<file path="src/rtl/cpu_ctrl_pkg.sv">
// Shared definitions for the logic-instruction control sequencer:
// state encoding, opcode constants and the packed control word.
package cpu_ctrl_pkg;

  localparam int OPW = 5;

  typedef enum logic [2:0] {
    RST,
    T0,
    T1,
    T2,
    T3,
    T4,
    T5,
    HALT
  } state_e;

  localparam logic [OPW-1:0] OP_AND = 5'b01010;
  localparam logic [OPW-1:0] OP_OR  = 5'b01011;
  localparam logic [OPW-1:0] OP_NOT = 5'b10010;
  localparam logic [OPW-1:0] OP_NOP = 5'b11010;
  localparam logic [OPW-1:0] OP_HLT = 5'b11011;

  // One bit per datapath control line plus the run indicator.
  typedef struct packed {
    logic pc_out;
    logic zlow_out;
    logic mdr_out;
    logic r_out;
    logic mar_in;
    logic pc_in;
    logic mdr_in;
    logic ir_in;
    logic y_in;
    logic z_in;
    logic r_in;
    logic inc_pc;
    logic read;
    logic gra;
    logic grb;
    logic grc;
    logic alu_not;
    logic alu_or;
    logic alu_and;
    logic run;
  } ctrl_t;

  // Opcodes that have an execute phase (T3 onwards).
  function automatic logic is_exec_op(input logic [OPW-1:0] op);
    return (op == OP_AND) || (op == OP_OR) || (op == OP_NOT);
  endfunction

endpackage

</file>
<file path="src/rtl/alu_control_sequencer.sv">
// Moore control unit stepping the datapath through fetch (T0-T2) and the
// execute steps of the AND/OR/NOT instructions, with a memory-read stall
// in T1 and a sticky halt request honoured at instruction boundaries.
module alu_control_sequencer
  import cpu_ctrl_pkg::*;
#(
  parameter int WORD = 32,
  parameter int OPW  = 5
) (
  input  logic            clock,
  input  logic            reset,
  input  logic [WORD-1:0] IR,
  input  logic            MemDone,
  input  logic            Stop,
  output logic            PCout,
  output logic            Zlowout,
  output logic            MDRout,
  output logic            Rout,
  output logic            MARin,
  output logic            PCin,
  output logic            MDRin,
  output logic            IRin,
  output logic            Yin,
  output logic            Zin,
  output logic            Rin,
  output logic            IncPC,
  output logic            Read,
  output logic            Gra,
  output logic            Grb,
  output logic            Grc,
  output logic            NOT,
  output logic            OR,
  output logic            AND,
  output logic            Run
);

  state_e         state;
  state_e         state_next;
  state_e         boundary;
  logic [OPW-1:0] opcode;
  logic           stop_pending;
  logic           t1_first;
  ctrl_t          ctrl;

  // Only the opcode field of IR is decoded; the operand fields belong to
  // the register-file decoder.
  logic unused_ir_bits;
  assign unused_ir_bits = ^IR[WORD-OPW-1:0];

  // A halt request seen this cycle or earlier diverts the next T0 to HALT.
  assign boundary = (stop_pending || Stop) ? HALT : T0;

  // State register, stop-pending flag and first-T1-cycle marker.
  // NOTE: sequential state uses non-blocking assignments so every register
  // samples the pre-edge values, independent of statement order.
  always_ff @(posedge clock) begin
    if (reset) begin
      state        <= RST;
      stop_pending <= 1'b0;
      t1_first     <= 1'b0;
    end else begin
      state        <= state_next;
      stop_pending <= stop_pending | Stop;
      t1_first     <= (state == T0);
    end
  end

  // Opcode capture while the fetched word is on IR.
  // NOTE: no reset here; the opcode is only decoded from T2 onwards, which
  // is always preceded by a T1 that loads it.
  always_ff @(posedge clock) begin
    if (state == T1) begin
      opcode <= IR[WORD-1 -: OPW];
    end
  end

  // Next-state logic.
  // NOTE: the default assignment ahead of the case keeps this purely
  // combinational; a missing branch would otherwise infer a latch.
  always_comb begin
    state_next = state;
    unique case (state)
      RST:  state_next = boundary;
      T0:   state_next = T1;
      T1:   state_next = MemDone ? T2 : T1;
      T2: begin
        if (is_exec_op(opcode))    state_next = T3;
        else if (opcode == OP_NOP) state_next = boundary;
        else                       state_next = HALT;
      end
      T3:   state_next = T4;
      T4:   state_next = (opcode == OP_NOT) ? boundary : T5;
      T5:   state_next = boundary;
      HALT: state_next = HALT;
      default: state_next = RST;
    endcase
  end

  // Control word decode from state and latched opcode only.
  always_comb begin
    ctrl     = '0;
    ctrl.run = 1'b1;
    unique case (state)
      RST: ;
      T0: begin
        ctrl.pc_out = 1'b1;
        ctrl.mar_in = 1'b1;
        ctrl.inc_pc = 1'b1;
        ctrl.z_in   = 1'b1;
      end
      T1: begin
        ctrl.zlow_out = t1_first;
        ctrl.pc_in    = t1_first;
        ctrl.read     = 1'b1;
        ctrl.mdr_in   = 1'b1;
      end
      T2: begin
        ctrl.mdr_out = 1'b1;
        ctrl.ir_in   = 1'b1;
      end
      T3: begin
        ctrl.grb   = 1'b1;
        ctrl.r_out = 1'b1;
        if (opcode == OP_NOT) begin
          ctrl.alu_not = 1'b1;
          ctrl.z_in    = 1'b1;
        end else begin
          ctrl.y_in = 1'b1;
        end
      end
      T4: begin
        if (opcode == OP_NOT) begin
          ctrl.zlow_out = 1'b1;
          ctrl.gra      = 1'b1;
          ctrl.r_in     = 1'b1;
        end else begin
          ctrl.grc     = 1'b1;
          ctrl.r_out   = 1'b1;
          ctrl.z_in    = 1'b1;
          ctrl.alu_and = (opcode == OP_AND);
          ctrl.alu_or  = (opcode == OP_OR);
        end
      end
      T5: begin
        ctrl.zlow_out = 1'b1;
        ctrl.gra      = 1'b1;
        ctrl.r_in     = 1'b1;
      end
      HALT: ctrl.run = 1'b0;
      default: ctrl = '0;
    endcase
  end

  assign PCout   = ctrl.pc_out;
  assign Zlowout = ctrl.zlow_out;
  assign MDRout  = ctrl.mdr_out;
  assign Rout    = ctrl.r_out;
  assign MARin   = ctrl.mar_in;
  assign PCin    = ctrl.pc_in;
  assign MDRin   = ctrl.mdr_in;
  assign IRin    = ctrl.ir_in;
  assign Yin     = ctrl.y_in;
  assign Zin     = ctrl.z_in;
  assign Rin     = ctrl.r_in;
  assign IncPC   = ctrl.inc_pc;
  assign Read    = ctrl.read;
  assign Gra     = ctrl.gra;
  assign Grb     = ctrl.grb;
  assign Grc     = ctrl.grc;
  assign NOT     = ctrl.alu_not;
  assign OR      = ctrl.alu_or;
  assign AND     = ctrl.alu_and;
  assign Run     = ctrl.run;

endmodule

</file>
<file path="config.mk">
export PLATFORM = asap7
export DESIGN_NAME = alu_control_sequencer
export DESIGN_NICKNAME = d
export VERILOG_FILES = /design/src/rtl/cpu_ctrl_pkg.sv /design/src/rtl/alu_control_sequencer.sv
export SDC_FILE = /design/constraint.sdc
export NUM_CORES = 1
export LEC_CHECK = 0
export BUFFER_PORTS_ARGS = -buffer_cell BUFx2_ASAP7_75t_R
export CAP_MARGIN = 20
export CORE_MARGIN = 1.2
export CORE_UTILIZATION = 46
export CORNER = BC
export CTS_CLUSTER_DIAMETER = 25
export CTS_CLUSTER_SIZE = 20
export DETAILED_ROUTE_END_ITERATION = 12
export GPL_ROUTABILITY_DRIVEN = 0
export MAX_ROUTING_LAYER = M5
export PLACE_DENSITY = 0.82
export REMOVE_ABC_BUFFERS = 1
export SYNTH_ARGS = -nofsm -noshare
export SYNTH_HDL_FRONTEND = slang
export SYNTH_SLANG_ARGS = --single-unit
</file>
<file path="constraint.sdc">
# times in ps, capacitances in fF
create_clock -name clock -period 440 [get_ports clock]
set_input_delay 22 -clock clock [delete_from_list [all_inputs] [get_ports clock]]
set_output_delay 22 -clock clock [all_outputs]
set_load 2 [all_outputs]
</file>
* After elaboration in Yosys (flattened, before gate mapping) *
Cells that the tools add are included.

cells by class
  $add $sub $neg = 0
  $mul = 0
  div/mod/pow operators = 0
  $lt $le $gt $ge = 0
  equal/unequal tests = 11
  shift-type cells = 0
  multiplexer cells = 23
  bitwise operators = 1
  reduce and logical (&&, ||, !) cells = 5

operators by type and width
  kind                number
  $pmux 3 s7          1
  $eq 3x3->1 const B  4
  $mux 3              4
  $mux 1              11
  $eq 5x4->1 const B  2
  $eq 5x5->1 const B  2
  $eq 3x2->1 const B  2
  $mux 2              3
  $pmux 1 s3          2
  $pmux 1 s2          2
  $eq 3x1->1 const B  1
  $logic_not 3->1     1
  $logic_or 1x1->1    3
  $reduce_or 2->1     1
  $or 1x1->1          1

word-level totals
  bits in registers = 10
  bits in latches = 0
  memory bits (writable) = 0
  memory bits (read-only) = 0
  input bits = 36
  output and inout port bits = 20
  logic and storage cells = 44
  memories kept = 0

* Depth between registers and ports, before layout *
  word-level depth = 5
  mapped depth = 7
  gate-level depth less buffers = 5

* Worst setup path before layout *
No wires, ideal clock.

  path type = flip-flop to output port
  from = register opcode[3]
  to = output Zin
  arrival time = 134.3 ps
  required time = 418.0 ps
  slack = 283.7 ps
  stages on the path, launching flop included = 5
  path buffers = 0
  path through = DFFHQNx1 -> INVx1 -> OR5x1 -> AND3x2 -> OR3x2

on the way
  word-level cells in the longest chain between the ends = 3
  elaborated cells on any way between the ends = 4
  classes of those cells = eq/ne: 1; mux: 3

RTL lines
  what                              RTL line                                                    text
  from (decl)                       alu_control_sequencer.sv:40                                 logic [OPW-1:0] opcode;
  from (signal assigned)            alu_control_sequencer.sv:73                                 opcode <= IR[WORD-1 -: OPW];
  $eq 5x5->1 *                      alu_control_sequencer.sv:124, alu_control_sequencer.sv:132
  $mux 1, on equally long branches  alu_control_sequencer.sv:132, alu_control_sequencer.sv:124
  $pmux 1 s3 *                      alu_control_sequencer.sv:103                                unique case (state)
  to (decl)                         alu_control_sequencer.sv:24                                 output logic Zin,

Every way passes the cells marked *; elsewhere a longest branch is shown, timed or not.

* Worst setup path in the final report *
  from = register state[2]
  to = output Zin

on the way
  word-level cells in the longest chain between the ends = 2
  elaborated cells on any way between the ends = 4
  classes of those cells = eq/ne: 3; mux: 1

RTL lines
  what                                      RTL line                      text
  from (decl)                               alu_control_sequencer.sv:37   state_e state;
  from (signal assigned)                    alu_control_sequencer.sv:62   state <= state_next;
  $eq 3x3->1 or $eq 3x1->1 (tied branches)  alu_control_sequencer.sv:103
  $pmux 1 s3 *                              alu_control_sequencer.sv:103

Marked as above.

==> run_results.csv <==
group,metric,value,unit
timing,timing.final.crit_period,227.0,ps
die,dieArea,51.08,sq um
job,max_cap_violations,0,
timing,grt_setup_unrepaired,"false",
cells_and_area,finalNetCount,145,
detailed_routing,wirelength,203,um
critical_path,crit_path_start_kind,"flip-flop",
die,coreArea,21.56,sq um
die,num_io_pins,56,
place,pre_cts_slack,247.0,ps
critical_path,cp_data_arrival_time,205,ps
clock_tree,cts_resized,0,
clock_tree,cts_hold_buf,0,
timing,drv_slew,0,
synthesis,ys_types,30,
clock_tree,cts_sinks,10,
critical_path,critPathCaptureType,"output port",
cells_and_area,drive_above_1_share,0.5093,
synthesis,seq_area_frac_synth,0.2813,
cells_and_area,fin_cells,142,
timing,finalCritPeriodShare,0.5159,
place,placed_cell_area,12.33,sq um
timing,slew_headroom,0.7654,
detailed_routing,drcViolationCount,0,
die,rows,17,
timing,fmax,4406,MHz
clock_tree,clock-root-buffer,"BUFx2",
timing,tns,0,ps
synthesis,synth.avg_cell_area,0.1220,sq um
clock_tree,clk_pin_slew_worst_paths,15,ps
detailed_routing,via_per_inst,5.634,
synthesis,ys_ff_latch,10,
detailed_routing,firstDrtPassIters,2,
critical_path,worst-setup-path-type,"flip-flop to output port",
die,start_util,0.4807,
detailed_routing,drtIter0Drc,15,
synthesis,synthTopCellsByArea,"DFFHQNx1 28%, AND2x2 9.3%, AO21x1 5.9%, AND4x1 4.9%, BUFx6f 4.2%",
clock_tree,postCtsSetupRepairBufs,0,
power,leakagePower,7.596,nW
synthesis,synth_common_cells,"11 x AND2x2, 10 x DFFHQNx1, 10 x INVx1",
grt,track_usage,0.06861,
cells_and_area,diodes,0,
grt,grt_max_degree,13,
die,dieHeight,7.147,um
power,max-vdd-ir-drop,4923,uV
power,powerDensity,20290,nW/um^2
synthesis,synthMostInstantiatedCell,"AND2x2",
timing,tightestPinTransition,75.06,ps
clock_tree,cts.path.max_buffers,2,
timing,fin_ws,213.0,ps
clock_tree,insertion_delay,29,ps
die,die_x,7.147,um
grt,overflow,0,
place,hpwl,174.2,um
synthesis,synth_flop_cell,"DFFHQNx1",
place,place_inst,138,
power,p_total,0.0002570,W
grt,grt_pass1_vias,790,
detailed_routing,wl_per_cell,1.430,um
synthesis,synth_top_area_share,0.2813,
synthesis,yosysWarningCount,1,
timing,setup_violations,0,
detailed_routing,ant_nets,0,
critical_path,critPathRequiredTime,418,ps
synthesis,async_flop_share,0,
min_path,hold_path_class,"input port to flip-flop",
clock_tree,h-tree-depth,1,
synthesis,synth_area_leader_cell,"DFFHQNx1",
clock_tree,cts_made_buffers,3,
grt,grt_pass1_wl,332,um
clock_tree,cts_tree,"done",
cells_and_area,area.growth.synth_to_final,22.23,%
synthesis,postSynthCellCount,85,
synthesis,syn_area,10.37,sq um
timing,hold_viol,0,
critical_path,cp_max_fo,12,
outcome,status,"completed",
place,io_buffers,28,
cells_and_area,finalInstanceArea,12.67,sq um
cells_and_area,fill_cells,140,
timing,fin_skew,1.416,ps
detailed_routing,vias,800,
metal layers:
metal | track usage | routed length, um
M6 | - | 0
M3 | 0.1041 | 91
M5 | 0.02462 | 6
M4 | 0.02397 | 20
M7 | - | 0
M2 | 0.1047 | 85
layout by cell type, fill, tap and decap left out, types with 3 or more instances in the layout:
master and n:
AO21x1 7, AND4x1 5, AND2x2 11, NOR2x1 4, BUFx2 31, AND3x1 3, INVx1 10, OR2x2 3
DFFHQNx1 10
worst max-delay path, stage by stage, from the launching register on:
cell,delay [ps]
DFFHQNx1,68
INVx1,27
AND3x1,22
AND2x2,18
OR3x2,23
BUFx2,15
power by group:
part | internal (W) | switching (W)
Clock | 0.0000146 | 0.0000122
Combinational | 0.0000712 | 0.0000700
Sequential | 0.0000609 | 0.0000281
Total | 0.000147 | 0.000110
kinds of logic (layout without fill, tap and decap cells):
family | after synthesis | after routing | share of synthesized area
buf+inv | 20 | 43 | 0.1589
flops | 10 | 10 | 0.2813
simple gates | 36 | 36 | 0.3305
fa+ha+maj | 1 | 1 | 0.01266
compound gates | 18 | 18 | 0.2166
flip-flops by register name, summed over array words and instances (netlist names):
name          count
stop_pending      1
t1_first          1
state             3
opcode            5
cell type report:
| cell class | count | area (sq um) | share of cell area |
|---|---|---|---|
| tap | 34 | 0.9914 | 0.07825 |
| inverter | 11 | 0.5832 | 0.04603 |
| clock buffer | 4 | 0.3353 | 0.02647 |
| sequential | 10 | 2.916 | 0.2301 |
| timing repair buffer | 28 | 2.041 | 0.1611 |
| multi-input combinational | 55 | 5.803 | 0.4580 |
worst paths after layout:
check	from	endpoint	slack, ps	depth (start not counted)
max reg2reg	state[2]$_SDFF_PP0_	state[1]$_SDFF_PP0_	258	4
min	reset	state[0]$_SDFF_PP0_	2	2
min reg2reg	opcode[4]$_DFFE_PP_	opcode[4]$_DFFE_PP_	51	2
max	state[2]$_SDFF_PP0_	Zin	213	5
stage by stage:
stage,hold WS [ps],util
6_report,1.555,0.5876
2_1_floorplan,16.73,-
4_1_cts,1.370,0.5876
3_5_place_dp,34.12,0.5720
5_1_grt,0.9785,0.5876
3_3_place_gp,34.21,0.5720
Note: power is estimated with default switching activity, not from simulation.
